File: config.mk
export PLATFORM = asap7
export DESIGN_NAME = flocra_axi_master
export DESIGN_NICKNAME = d
export VERILOG_FILES = /design/src/rtl/flocra_axi_master.sv
export SDC_FILE = /design/constraint.sdc
export NUM_CORES = 1
export LEC_CHECK = 0
export ABC_CLOCK_PERIOD_IN_PS = 190
export BUFFER_PORTS_ARGS = -buffer_cell BUFx2_ASAP7_75t_R
export CAP_MARGIN = 20
export CORE_MARGIN = 1
export CORE_UTILIZATION = 48
export CORNER = BC
export CTS_BUF_LIST = BUFx4_ASAP7_75t_R
export CTS_CLUSTER_SIZE = 28
export DETAILED_ROUTE_END_ITERATION = 8
export HOLD_SLACK_MARGIN = 3.0
export PLACE_DENSITY = 0.84
export SETUP_SLACK_MARGIN = 2.0
export SLEW_MARGIN = 20
export SYNTH_ARGS = -nofsm -noshare
export SYNTH_HDL_FRONTEND = slang
export SYNTH_SLANG_ARGS = --single-unit
File: constraint.sdc
# times in ps, capacitances in fF
create_clock -name clk -period 190 [get_ports clk]
set_input_delay 28.5 -clock clk [delete_from_list [all_inputs] [get_ports clk]]
set_output_delay 28.5 -clock clk [all_outputs]
set_load 3 [all_outputs]
File: src/rtl/flocra_axi_master.sv
// AXI4-Lite initiator for the flocra s0_axi slave: one outstanding command at a
// time, with a per-transaction cycle budget and a drain phase for late beats.
module flocra_axi_master #(
  parameter int unsigned ADDR_WIDTH = 19,
  parameter int unsigned DATA_WIDTH = 32,
  parameter int unsigned TIMEOUT    = 1024
) (
  input  logic                      clk,
  input  logic                      rst,
  input  logic                      cmd_valid_i,
  output logic                      cmd_ready_o,
  input  logic                      cmd_write_i,
  input  logic [ADDR_WIDTH-1:0]     cmd_addr_i,
  input  logic [DATA_WIDTH-1:0]     cmd_wdata_i,
  output logic                      rsp_valid_o,
  input  logic                      rsp_ready_i,
  output logic                      rsp_write_o,
  output logic [DATA_WIDTH-1:0]     rsp_data_o,
  output logic [1:0]                rsp_resp_o,
  output logic                      rsp_timeout_o,
  output logic                      busy_o,
  output logic [ADDR_WIDTH-1:0]     m0_axi_awaddr,
  output logic [2:0]                m0_axi_awprot,
  output logic                      m0_axi_awvalid,
  input  logic                      m0_axi_awready,
  output logic [DATA_WIDTH-1:0]     m0_axi_wdata,
  output logic [DATA_WIDTH/8-1:0]   m0_axi_wstrb,
  output logic                      m0_axi_wvalid,
  input  logic                      m0_axi_wready,
  input  logic [1:0]                m0_axi_bresp,
  input  logic                      m0_axi_bvalid,
  output logic                      m0_axi_bready,
  output logic [ADDR_WIDTH-1:0]     m0_axi_araddr,
  output logic [2:0]                m0_axi_arprot,
  output logic                      m0_axi_arvalid,
  input  logic                      m0_axi_arready,
  input  logic [DATA_WIDTH-1:0]     m0_axi_rdata,
  input  logic [1:0]                m0_axi_rresp,
  input  logic                      m0_axi_rvalid,
  output logic                      m0_axi_rready
);

  localparam int unsigned CNT_WIDTH = (TIMEOUT < 2) ? 1 : $clog2(TIMEOUT);
  localparam logic [CNT_WIDTH-1:0] CNT_LAST = CNT_WIDTH'(TIMEOUT - 1);

  typedef enum logic [2:0] {S_IDLE, S_WRITE, S_READ, S_RSP, S_DRAIN} state_t;

  state_t               state;
  logic                 cmd_rdy_q;
  logic                 wr_q;
  logic                 drain_q;
  logic                 aw_done, w_done, ar_done;
  logic [CNT_WIDTH-1:0] cnt;

  logic aw_hs, w_hs, ar_hs, b_hs, r_hs;
  logic aw_done_n, w_done_n, ar_done_n, timeout_hit;

  assign aw_hs     = m0_axi_awvalid & m0_axi_awready;
  assign w_hs      = m0_axi_wvalid  & m0_axi_wready;
  assign ar_hs     = m0_axi_arvalid & m0_axi_arready;
  assign b_hs      = m0_axi_bvalid  & m0_axi_bready;
  assign r_hs      = m0_axi_rvalid  & m0_axi_rready;
  assign aw_done_n = aw_done | aw_hs;
  assign w_done_n  = w_done  | w_hs;
  assign ar_done_n = ar_done | ar_hs;
  assign timeout_hit = (TIMEOUT != 0) && (cnt == CNT_LAST);

  // Ready is forced low while reset is held so nothing is accepted in that cycle.
  assign cmd_ready_o   = cmd_rdy_q & ~rst;
  assign m0_axi_awprot = 3'b000;
  assign m0_axi_arprot = 3'b000;
  assign m0_axi_wstrb  = '1;

  always_ff @(posedge clk) begin
    if (rst) begin
      state          <= S_IDLE;
      cmd_rdy_q      <= 1'b1;
      busy_o         <= 1'b0;
      wr_q           <= 1'b0;
      drain_q        <= 1'b0;
      aw_done        <= 1'b0;
      w_done         <= 1'b0;
      ar_done        <= 1'b0;
      cnt            <= '0;
      m0_axi_awaddr  <= '0;
      m0_axi_awvalid <= 1'b0;
      m0_axi_wdata   <= '0;
      m0_axi_wvalid  <= 1'b0;
      m0_axi_bready  <= 1'b0;
      m0_axi_araddr  <= '0;
      m0_axi_arvalid <= 1'b0;
      m0_axi_rready  <= 1'b0;
      rsp_valid_o    <= 1'b0;
      rsp_write_o    <= 1'b0;
      rsp_data_o     <= '0;
      rsp_resp_o     <= 2'b00;
      rsp_timeout_o  <= 1'b0;
    end else begin
      // Address/data channels retire on their own handshake in any state.
      if (aw_hs) begin
        m0_axi_awvalid <= 1'b0;
        aw_done        <= 1'b1;
      end
      if (w_hs) begin
        m0_axi_wvalid <= 1'b0;
        w_done        <= 1'b1;
      end
      if (ar_hs) begin
        m0_axi_arvalid <= 1'b0;
        ar_done        <= 1'b1;
      end

      case (state)
        S_IDLE: begin
          if (cmd_valid_i && cmd_rdy_q) begin
            cmd_rdy_q <= 1'b0;
            busy_o    <= 1'b1;
            wr_q      <= cmd_write_i;
            cnt       <= '0;
            aw_done   <= 1'b0;
            w_done    <= 1'b0;
            ar_done   <= 1'b0;
            if (cmd_write_i) begin
              state          <= S_WRITE;
              m0_axi_awaddr  <= cmd_addr_i;
              m0_axi_wdata   <= cmd_wdata_i;
              m0_axi_awvalid <= 1'b1;
              m0_axi_wvalid  <= 1'b1;
            end else begin
              state          <= S_READ;
              m0_axi_araddr  <= cmd_addr_i;
              m0_axi_arvalid <= 1'b1;
            end
          end
        end

        S_WRITE: begin
          if (b_hs) begin
            state         <= S_RSP;
            m0_axi_bready <= 1'b0;
            rsp_valid_o   <= 1'b1;
            rsp_write_o   <= 1'b1;
            rsp_data_o    <= '0;
            rsp_resp_o    <= m0_axi_bresp;
            rsp_timeout_o <= 1'b0;
          end else if (timeout_hit) begin
            state         <= S_RSP;
            drain_q       <= 1'b1;
            m0_axi_bready <= 1'b0;
            rsp_valid_o   <= 1'b1;
            rsp_write_o   <= 1'b1;
            rsp_data_o    <= '0;
            rsp_resp_o    <= 2'b00;
            rsp_timeout_o <= 1'b1;
          end else begin
            cnt           <= cnt + CNT_WIDTH'(1);
            m0_axi_bready <= aw_done_n & w_done_n;
          end
        end

        S_READ: begin
          if (r_hs) begin
            state         <= S_RSP;
            m0_axi_rready <= 1'b0;
            rsp_valid_o   <= 1'b1;
            rsp_write_o   <= 1'b0;
            rsp_data_o    <= m0_axi_rdata;
            rsp_resp_o    <= m0_axi_rresp;
            rsp_timeout_o <= 1'b0;
          end else if (timeout_hit) begin
            state         <= S_RSP;
            drain_q       <= 1'b1;
            m0_axi_rready <= 1'b0;
            rsp_valid_o   <= 1'b1;
            rsp_write_o   <= 1'b0;
            rsp_data_o    <= '0;
            rsp_resp_o    <= 2'b00;
            rsp_timeout_o <= 1'b1;
          end else begin
            cnt           <= cnt + CNT_WIDTH'(1);
            m0_axi_rready <= ar_done_n;
          end
        end

        S_RSP: begin
          if (rsp_ready_i) begin
            rsp_valid_o <= 1'b0;
            if (drain_q) begin
              state         <= S_DRAIN;
              m0_axi_bready <= wr_q & aw_done_n & w_done_n;
              m0_axi_rready <= ~wr_q & ar_done_n;
            end else begin
              state     <= S_IDLE;
              cmd_rdy_q <= 1'b1;
              busy_o    <= 1'b0;
            end
          end
        end

        // Swallow the late B/R beat of a timed-out transaction.
        S_DRAIN: begin
          if ((wr_q && b_hs) || (!wr_q && r_hs)) begin
            state         <= S_IDLE;
            drain_q       <= 1'b0;
            m0_axi_bready <= 1'b0;
            m0_axi_rready <= 1'b0;
            cmd_rdy_q     <= 1'b1;
            busy_o        <= 1'b0;
          end else begin
            m0_axi_bready <= wr_q & aw_done_n & w_done_n;
            m0_axi_rready <= ~wr_q & ar_done_n;
          end
        end

        default: state <= S_IDLE;
      endcase
    end
  end

endmodule

==> impl_metrics.csv, run 1 <==
group,metric,value,unit
run_status,status,"finished with violations",
run_status,violations,"setup timing",
sta,finClkSkew,3.44,ps
routing,drt-total-wl,2320,µm
finish,final_nets,1164,
worst_setup_path,regToRegSetupSlack,-8,ps
synthesis,async_reset_ff_frac,0,
worst_setup_path,r2r_end,"rsp_data_o[1]",
sta,period_minus_slack,198,ps
clock_network,cts_sinks,132,
synthesis,syn_area,85.4,µm²
min_path,hp-start,"cmd_addr_i[3]",
sta,rsz0062_at_grt,"true",
floorplanning,core_area,176,µm²
synthesis,yosys.area.top_type,"DFFHQNx1",
floorplanning,die-area,235,µm²
floorplanning,die_height,15.3,µm
routing,vias,7783,
power,leakage,82.7,nW
placed_design,dp_hpwl,1420,µm
routing,drtIter0Drc,158,
power,power_density,33700,nW/µm²
floorplanning,ios,221,
sta,hold_viol_final,0,
sta,slew_violations,0,
worst_setup_path,worst_ep_arrival_time,251,ps
synthesis,yosys-top-cells-count,"138 x INVx1, 132 x DFFHQNx1, 88 x AO21x1, 74 x OA211x2, 52 x BUFx2",
worst_setup_path,crit_path_end_kind,"flip-flop",
synthesis,synth-main-ff-cell,"DFFHQNx1",
finish,postLayoutCellArea,123,µm²
placed_design,dpl_cell_area,104,µm²
clock_network,cts_tree,"done",
finish,antenna_cells,0,
finish,area_delta_synth_final,43.5,%
sta,timing.final.crit_share,1.04,
synthesis,synth_seq_cells,132,
synthesis,post_synth.cell_area_avg,0.127,µm²
finish,drive_gt1_frac,0.568,
synthesis,yosysWarnings,1,
min_path,min_to,"m0_axi_araddr[3]",
synthesis,yosys.cell_types.count,39,
routing,drc_errors,0,
sta,setup_slack,-7.85,ps
routing,routed_via_density,6.61,
routing,ant_nets,0,
placed_design,gp_congestion,0.547,
clock_network,cts-buffers-inserted,17,
synthesis,synth_area_leaders,"DFFHQNx1 45%, OA211x2 10%, AO21x1 9.0%",
floorplanning,chipWidth,15.3,µm
worst_setup_path,path_max_fanout,41,
sta,setup_tns,-372,ps
clock_network,clk_path_buf_depth,2,
clock_network,htree_levels,4,
sta,maxSlewHeadroom,0.687,
min_path,hold-path-cell-count,3,
floorplanning,rows,49,
global_routing,grt_overflow_total,0,
global_routing,grt_pass1_vias,7086,
sta,fmax,5050,MHz
routing,wl_per_cell,1.97,µm
synthesis,synth_cells,671,
worst_setup_path,worstReg2RegStart,"cnt[9]",
clock_network,clockRootBuffer,"BUFx4",
synthesis,ys_seq_area_frac,0.451,
global_routing,grt.total_usage,0.111,
sta,worst_slew_pin_slew,100,ps
clock_network,path_clk_slew,17,ps
power,peakVddDrop,11700,µV
sta,setup_viol,88,
global_routing,grt_pass1_wl,3350,µm
global_routing,grt_max_degree,62,
worst_setup_path,worst_r2r_path_depth,5,
synthesis,synth.most_common_cell,"INVx1",
worst_setup_path,critical_path_required,243,ps
placed_design,io_buffers,210,
flow_run,max_cap_viol_count,0,
floorplanning,start_util,0.486,
min_path,hp-class,"input pin to flip-flop",
routing,drt-pass1-iter-count,4,
clock_network,clock_latency,55,ps
worst_setup_path,critPathKind,"flip-flop to flip-flop",
synthesis,synth_top_area_share,0.451,
worst_setup_path,startpoint_type,"flip-flop",
## worst max-delay path: stages (launching register included)
cell      delay, ps
DFFHQNx1         39
OR5x1            37
OR4x1            31
AND3x4           32
AO22x1           31
AND2x2           14
## metal layers
| metal | wire [µm] | GRT usage | up-vias |
|---|---|---|---|
| M1 | - | - | 3018 |
| M2 | 811 | 0.243 | 4030 |
| M3 | 1110 | 0.212 | 626 |
| M4 | 313 | 0.0499 | 109 |
| M5 | 91 | 0.0379 | 0 |
| M6 | 0 | 0 | 0 |
| M7 | 0 | 0 | - |
## logic make-up (layout without fill, tap and decap cells)
| family | Yosys count | after routing | share of synthesized area |
|---|---|---|---|
| AOI/OAI and AO/OA | 229 | 229 | 0.290 |
| xor gates and xnor gates | 3 | 3 | 0.00563 |
| buffers and inverters | 198 | 599 | 0.128 |
| DFF | 132 | 132 | 0.451 |
| other | 2 | 10 | 0.00102 |
| and+or+nand+nor | 107 | 107 | 0.124 |
## power breakdown
part	leakage (nW)	internal (mW)	switching (mW)
clock	2.19	0.275	0.425
combinational	58.9	1.08	0.922
sequential	21.7	1.35	0.0698
## cell type report
class,instances,area [µm²]
inverter,139,6.12
tap,98,2.86
tie,10,0.437
clock inverter,13,1.25
multi-input combinational,339,36.7
sequential,132,38.5
clock buffer,19,1.94
timing repair buffer,428,34.7
fill,740,53.2
## layout by cell type, fill, tap and decap left out, types with 9 or more instances in the layout
master,instances
OA21x2,15
INVx1,137
AO22x1,29
BUFx4,19
BUFx2,349
OA211x2,74
DFFHQNx1,130
AND3x1,9
NAND2x1,13
AO21x1,87
AND2x2,32
BUFx3,50
BUFx6f,23
NOR2x1,12
## sequential cells by signal, summed over array words and instances, names as in the netlist
name,count
aw_done,1
m0_axi_bready,1
cnt,10
m0_axi_wvalid,1
state,3
m0_axi_arvalid,1
wr_q,1
drain_q,1
busy_o,1
cmd_rdy_q,1
m0_axi_rready,1
rsp_write_o,1
m0_axi_wdata,32
m0_axi_araddr,19
m0_axi_awaddr,19
ar_done,1
m0_axi_awvalid,1
w_done,1
rsp_valid_o,1
rsp_timeout_o,1
rsp_data_o,32
rsp_resp_o,2
## how the worst max path moves through the flow
stage / endpoint / cells after the start / slack (ps) / startpoint
floorplan: cnt[7] / 7 / -17 / cnt[2]
global placement: rsp_resp_o[1] / 5 / -5 / cnt[3]
detailed placement: cnt[3] / 6 / -8 / cnt[3]
CTS: rsp_resp_o[0] / 5 / -4 / state[0]
global route: m0_axi_awvalid / 7 / -12 / state[2]
finish: rsp_data_o[1] / 5 / -8 / cnt[9]
## per-stage QoR
stage | util | worst slack (ps) | power [mW] | cells | hold WS (ps)
6_report | 0.697 | -7.85 | 4.13 | 1178 | 6.64
2_1_floorplan | - | -16.9 | 2.67 | 679 | 29.8
5_1_grt | 0.697 | -11.9 | 4.24 | 1178 | 1.91
3_5_place_dp | 0.591 | -7.59 | 3.03 | 975 | 40.9
3_3_place_gp | 0.591 | -4.63 | 3.02 | 975 | 40.3
4_1_cts | 0.659 | -4.13 | 3.76 | 1125 | 3.03
## what timing repair did
item / 4_1_cts / 5_1_grt
hold endpoints to repair: 111 / 31
gates resized for setup: 2 / 55
pin swaps: 1 / 24
cloned: 0 / 15
setup buffers: 6 / 13
hold buffers: 112 / 27
setup endpoints to repair: 45 / 112
Note: power is estimated with default switching activity, not from simulation.
==> run 2, diff against run 1 <==
--- a/config.mk
+++ b/config.mk
@@ -5,16 +5,18 @@
 export SDC_FILE = /design/constraint.sdc
 export NUM_CORES = 1
 export LEC_CHECK = 0
+export ABC_AREA = 1
 export ABC_CLOCK_PERIOD_IN_PS = 190
-export BUFFER_PORTS_ARGS = -buffer_cell BUFx2_ASAP7_75t_R
 export CAP_MARGIN = 20
 export CORE_MARGIN = 1
-export CORE_UTILIZATION = 48
+export CORE_UTILIZATION = 59
 export CORNER = BC
 export CTS_BUF_LIST = BUFx4_ASAP7_75t_R
 export CTS_CLUSTER_SIZE = 28
 export DETAILED_ROUTE_END_ITERATION = 8
+export DONT_BUFFER_PORTS = 1
 export HOLD_SLACK_MARGIN = 3.0
+export MAX_ROUTING_LAYER = M5
 export PLACE_DENSITY = 0.84
 export SETUP_SLACK_MARGIN = 2.0
 export SLEW_MARGIN = 20
==> run 2 against run 1 <==
- the flow finishes with violations (hold timing, setup timing)
- first-iteration DRC count down 11%
- maximum frequency decreased by 0.25%
- worst setup slack got worse by 0.49 ps
- sequential cell count unchanged
- register-to-register slack is essentially flat
- core utilization increased by 7.2 points
- power decreased by 15%
- clock power is 3.0% lower
- global-route usage rose by 5.2 points
- hold slack got worse by 40 ps
- design area decreased by 5.7%
- sequential share of layout area increased by 1.9 points
==> impl_metrics.csv, run 2 <==
group,metric,value,unit
run_status,status,"finished with violations",
run_status,violations,"hold timing, setup timing",
synthesis,synth_seq_cells,132,
synthesis,async_reset_ff_frac,0,
worst_setup_path,critPathKind,"flip-flop to flip-flop",
sta,setup_slack,-8.34,ps
placed_design,dp_worst_setup_slack,-11.3,ps
floorplanning,start_util,0.604,
flow_run,max_cap_viol_count,0,
worst_setup_path,critical_path_required,237,ps
clock_network,cts_sinks,132,
worst_setup_path,worst_r2r_path_depth,8,
synthesis,yosys.cell_types.count,30,
worst_setup_path,setup.worst_path.start,"state[0]",
worst_setup_path,worstReg2RegStart,"state[0]",
finish,fillers,585,
floorplanning,die-area,208,µm²
sta,period_minus_slack,198,ps
synthesis,synth_cells,729,
placed_design,io_buffers,0,
routing,ant_nets,0,
clock_network,htree_levels,4,
synthesis,synth_top_area_share,0.424,
floorplanning,core_area,150,µm²
worst_setup_path,regToRegSetupSlack,-8,ps
power,leakage,80.6,nW
clock_network,clockRootBuffer,"BUFx4",
routing,drtIter0Drc,141,
worst_setup_path,critical_path.top_delay_family,"simple AND/OR/NAND/NOR gates",
synthesis,syn_area,90.8,µm²
worst_setup_path,cp.depth,8,
clock_network,cts_tree,"done",
floorplanning,die_height,14.4,µm
sta,maxSlewHeadroom,0.722,
finish,final_nets,1069,
placed_design,dpl_cell_area,95.5,µm²
power,peakVddDrop,9290,µV
routing,routed_via_density,6.59,
worst_setup_path,startpoint_type,"flip-flop",
routing,vias,7076,
global_routing,grt_max_degree,53,
routing,drc_errors,0,
clock_network,clock_latency,56,ps
sta,finClkSkew,5.18,ps
worst_setup_path,crit_path_top_delay_cell,"DFFHQNx1",
synthesis,yosys-top-cells-count,"147 x OA21x2, 143 x INVx1, 132 x DFFHQNx1, 92 x NAND2x1, 55 x AOI21x1",
routing,drt-pass1-iter-count,4,
synthesis,post_synth.cell_area_avg,0.125,µm²
synthesis,synth-main-ff-cell,"DFFHQNx1",
finish,final_common_cell,"BUFx2",
routing,drt-m2-wl,697,µm
sta,rsz0062_at_grt,"true",
finish,utilization,0.769,
finish,top_regs,"m0_axi_wdata (32), rsp_data_o (32)",
finish,postLayoutCellArea,116,µm²
synthesis,synth_area_leaders,"DFFHQNx1 42%, OA21x2 17%, NAND2x1 8.9%",
global_routing,grt_overflow_total,0,
finish,antenna_cells,0,
floorplanning,rows,45,
worst_setup_path,worst-path-buf-inv,3,
worst_setup_path,crit_path_end_kind,"flip-flop",
synthesis,synth.most_common_cell,"OA21x2",
finish,multiInputGateArea,43.0,µm²
clock_network,clk_path_buf_depth,2,
global_routing,grt_pass1_wl,3340,µm
finish,final-seq-area,38.5,µm²
synthesis,yosys.area.top_type,"DFFHQNx1",
finish,area_delta_synth_final,27.3,%
floorplanning,chipWidth,14.4,µm
placed_design,gp_congestion,0.646,
power,power_density,30500,nW/µm²
sta,setup_viol,73,
clock_network,path_clk_slew,17,ps
clock_network,cts-buffers-inserted,17,
global_routing,grt_pass1_vias,6731,
routing,wl_per_cell,2.05,µm
routing,dr_wl_m3,1080,µm
synthesis,yosysWarnings,1,
worst_setup_path,cp_slowest_stage_delay,48,ps
sta,timing.final.crit_share,1.04,
worst_setup_path,path_max_fanout,27,
global_routing,grt.total_usage,0.163,
worst_setup_path,crit_path_cell_trace,"AND2x4 -> NAND2x1 -> INVx2 -> NAND2x2 -> NOR2x2 -> INVx3 -> BUFx12f -> OA21x2",
sta,slew_violations,0,
min_path,hp-class,"input pin to flip-flop",
routing,drt-total-wl,2200,µm
sta,hold_viol_final,48,
worst_setup_path,r2r_end,"m0_axi_wdata[29]",
sta,whs,-33.0,ps
synthesis,ys_seq_area_frac,0.424,
sta,worst_slew_pin_slew,89.1,ps
floorplanning,ios,221,
finish,drive_gt1_frac,0.518,
finish,mostFrequentLayoutCells,"201 x BUFx2, 147 x OA21x2, 138 x INVx1",
worst_setup_path,worst_ep_arrival_time,246,ps
routing,dr_wl_m4,310,µm
placed_design,dp_hpwl,1410,µm
worst_setup_path,crit_end,"m0_axi_wdata[29]",
sta,setup_tns,-233,ps
sta,fmax,5040,MHz
## run 2: cell count changes after synthesis, moves of 9 or more
cell | previous run | this run
AO21x1 | 88 | 13
NOR2x1 | 13 | 27
AOI21x1 | 4 | 55
NAND2x1 | 15 | 92
BUFx2 | 52 | 40
AO22x1 | 29 | 0
NAND2x2 | 0 | 12
OA211x2 | 74 | 2
AND2x2 | 32 | 7
OA21x2 | 15 | 147
OAI21x1 | 5 | 14
## run 2: kinds of logic (layout without fill, tap and decap cells)
kind of cell    Yosys count  after routing  synth area share
buf+inv                 194            440             0.118
other cells               2             10          0.000963
xor+xnor                  7              7            0.0124
simple gates            157            158             0.166
compound gates          237            237             0.279
flops                   132            132             0.424
## run 2: power by group
part / total (mW) / switching, mW / internal (mW) / leakage (nW)
clock network: 0.679 / 0.393 / 0.286 / 2.10
registers: 1.41 / 0.0705 / 1.33 / 21.7
logic: 1.44 / 0.807 / 0.636 / 56.8
## run 2: timing repair
action | 4_1_cts | 5_1_grt
endpoints found under the hold margin | 129 | 52
gates resized for setup | 13 | 24
hold buffers | 166 | 35
cloned | 0 | 3
setup endpoints to repair | 93 | 122
pin swaps | 5 | 10
setup buffers | 3 | 5
## run 2: worst min path at each step
stage	start	to	slack, ps	cells past startpoint
6_report	rst	rsp_data_o[0]	-33	1
5_1_grt	rst	rsp_data_o[0]	-34	1
4_1_cts	rst	rsp_data_o[30]	-33	1
3_5_place_dp	rst	rsp_data_o[30]	27	1
3_3_place_gp	rst	rsp_data_o[0]	28	1
2_1_floorplan	m0_axi_rdata[10]	rsp_data_o[10]	34	2
## run 2: final cells by class
class | instances | share of cell area
tap | 90 | 0.0227
tie | 10 | 0.00378
multi-input combinational | 402 | 0.372
sequential | 132 | 0.333
clock inverter | 10 | 0.00643
timing repair buffer | 261 | 0.185
clock buffer | 21 | 0.0185
inverter | 148 | 0.0580
## run 2: stage by stage
step / hold slack, ps / std cells / total power [mW]
after floorplan: 33.7 / 737 / 2.47
after global placement: 28.1 / 831 / 2.62
after detailed placement: 27.4 / 831 / 2.65
after CTS: -33.0 / 1031 / 3.41
after global routing: -34.1 / 1074 / 3.61
final: -33.0 / 1074 / 3.53
## run 2: layer usage
metal,GRT usage,share of wire,vias to the layer above
M1,-,-,2735
M2,0.237,0.32,3677
M3,0.252,0.49,540
M4,0.0781,0.14,124
M5,0.0454,0.051,0
M6,-,0,0
M7,-,0,-
==> run 3, diff against run 2 <==
==> constraint.sdc (replaced) <==
# times in ps, capacitances in fF
create_clock -name clk -period 190 [get_ports clk]
set_input_delay 28.5 -clock clk [delete_from_list [all_inputs] [get_ports clk]]
set_output_delay 28.5 -clock clk [all_outputs]
set_load 1 [all_outputs]
==> run 3 against run 2 <==
- the flow still finishes with violations (hold timing, setup timing)
- clock skew down 1.3 ps
- worst setup slack lost 1.3 ps
- largest power group unchanged
- sequential share of layout area fell by 0.42 points
- cell count down 0.28%
- sequential cell count unchanged
- first-iteration DRC count increased by 48%
- register-to-register slack is essentially flat
- power decreased by 1.4%
- clock-buffer cell count decreased by 3
==> impl_metrics.csv, run 3 (synthesized netlist as in run 2, its figures left out) <==
group,metric,value,unit
routing,drt-pass1-iter-count,4,
finish,fillers,581,
power,p_switching,1.19,mW
worst_setup_path,cpMostUsedCell,"NAND2x2",
worst_setup_path,critical_path_required,236,ps
worst_setup_path,crit_path_cell_trace,"BUFx3 -> NAND2x2 -> INVx2 -> NAND2x2 -> NOR2x2 -> INVx4 -> BUFx12f -> OA21x2",
finish,area_delta_synth_final,28.9,%
placed_design,dp_hpwl,1410,µm
global_routing,grt_overflow_total,0,
floorplanning,rows,45,
worst_setup_path,path_max_fanout,14,
power,leakage,83.2,nW
sta,slew_violations,0,
routing,drc_errors,0,
sta,hold_viol_final,47,
worst_setup_path,worstReg2RegStart,"state[2]",
power,pwr-share-comb,0.409,
power,swShare,0.342,
floorplanning,die-area,208,µm²
sta,finClkSkew,3.87,ps
clock_network,path_clk_slew,18,ps
placed_design,gp_congestion,0.635,
sta,whs,-33.1,ps
min_path,hold-path-cell-count,1,
sta,maxSlewHeadroom,0.651,
worst_setup_path,worst-path-buf-inv,4,
routing,vias,7088,
clock_network,cts_sinks,132,
worst_setup_path,cp_slowest_stage_delay,49,ps
sta,worst_slew_pin_slew,112,ps
sta,setup_slack,-9.60,ps
run_status,status,"finished with violations",
clock_network,clock_latency,54,ps
finish,drive_gt1_frac,0.518,
worst_setup_path,startpoint_type,"flip-flop",
finish,antenna_cells,0,
placed_design,io_buffers,0,
routing,wl_per_cell,2.15,µm
floorplanning,chipWidth,14.4,µm
finish,mostFrequentLayoutCells,"195 x BUFx2, 147 x OA21x2, 140 x INVx1",
floorplanning,start_util,0.604,
min_path,min_to,"rsp_data_o[27]",
worst_setup_path,critPathKind,"flip-flop to flip-flop",
sta,setup_tns,-366,ps
routing,drt-total-wl,2300,µm
global_routing,grt_pass1_wl,3410,µm
worst_setup_path,r2r_end,"m0_axi_wdata[23]",
finish,final_nets,1066,
global_routing,grt_pass1_vias,6701,
routing,routed_via_density,6.62,
clock_network,htree_levels,4,
power,clkPwrFrac,0.187,
finish,final-seq-area,38.5,µm²
power,power,3.48,mW
flow_run,max_cap_viol_count,0,
min_path,hp-class,"input pin to flip-flop",
global_routing,grt.total_usage,0.167,
worst_setup_path,crit_path_top_delay_cell,"DFFHQNx1",
min_path,hp-start,"rst",
run_status,violations,"hold timing, setup timing",
routing,ant_nets,0,
clock_network,cts-buffers-inserted,17,
power,seq_power_share,0.404,
sta,fmax,5010,MHz
sta,timing.final.crit_share,1.05,
worst_setup_path,critical_path.top_delay_family,"buffers and inverters",
worst_setup_path,worst_ep_arrival_time,245,ps
floorplanning,core_area,150,µm²
worst_setup_path,regToRegSetupSlack,-10,ps
power,peakVddDrop,8350,µV
finish,final_common_cell,"BUFx2",
worst_setup_path,worst_r2r_path_depth,8,
clock_network,clk_path_buf_depth,2,
finish,multiInputGateArea,43.2,µm²
floorplanning,ios,221,
global_routing,grt_max_degree,53,
power,power_density,29700,nW/µm²
worst_setup_path,crit_path_end_kind,"flip-flop",
finish,top_regs,"m0_axi_wdata (32), rsp_data_o (32)",
routing,drtIter0Drc,208,
sta,setup_viol,82,
clock_network,clockRootBuffer,"BUFx4",
sta,rsz0062_at_grt,"true",
power,internal_power,2.29,mW
clock_network,cts_tree,"done",
sta,period_minus_slack,200,ps
floorplanning,die_height,14.4,µm
==> run 3: cell type report <==
cell class / instances / area share
tap: 90 / 0.0224
tie: 10 / 0.00374
multi-input combinational: 402 / 0.369
clock buffer: 18 / 0.0157
clock inverter: 13 / 0.00747
timing repair buffer: 258 / 0.196
sequential: 132 / 0.329
inverter: 148 / 0.0572
==> run 3: per-stage QoR <==
stage	cells	utilization	hold slack [ps]	instance area, µm²	setup WS [ps]
floorplan	737	-	33.7	91.9	-22.1
global placement	826	0.635	27.5	95.4	-3.41
detailed placement	826	0.635	27.1	95.4	-6.97
CTS	1029	0.744	-33.1	112	-1.52
global route	1071	0.779	-35.6	117	-12.9
finish	1071	0.779	-33.1	117	-9.60
==> run 3: worst register-to-register path, stage by stage (launching register included) <==
cell	delay, ps
DFFHQNx1	49
BUFx3	22
NAND2x2	11
INVx2	8
NAND2x2	12
NOR2x2	24
INVx4	23
BUFx12f	21
OA21x2	22
==> run 3: worst max path at each step <==
stage / end / from / slack (ps) / cells after the start
after floorplan: rsp_data_o[14] / cnt[1] / -22 / 11
after global placement: m0_axi_araddr[16] / state[0] / -3 / 8
after detailed placement: m0_axi_wdata[8] / state[0] / -7 / 8
after CTS: rsp_data_o[3] / state[0] / -2 / 10
after global routing: rsp_data_o[1] / state[1] / -13 / 10
final: m0_axi_wdata[23] / state[2] / -10 / 8
==> run 3: power groups by stage <==
stage	combinational (mW)	sequential [mW]	clock, mW
6_report	1.42	1.41	0.649
5_1_grt	1.47	1.41	0.684
4_1_cts	1.30	1.40	0.645
3_5_place_dp	1.13	1.44	0
3_3_place_gp	1.11	1.44	0
2_1_floorplan	0.923	1.44	0
==> run 3: per-layer routing <==
metal,wire [µm],share of wire,vias up,track usage
M1,-,-,2729,-
M2,707,0.31,3675,0.240
M3,1190,0.52,564,0.270
M4,303,0.13,120,0.0716
M5,100,0.043,0,0.0424
M6,0,0,0,-
M7,0,0,-,-
==> run 3: repair_timing <==
action                     in CTS  in global routing
hold endpoints to repair      130                 51
setup buffers                   1                  8
pin swaps                       5                 12
gates cloned                    5                  5
gates resized for setup        20                 29
setup endpoints to repair      81                119
hold buffers                  166                 29
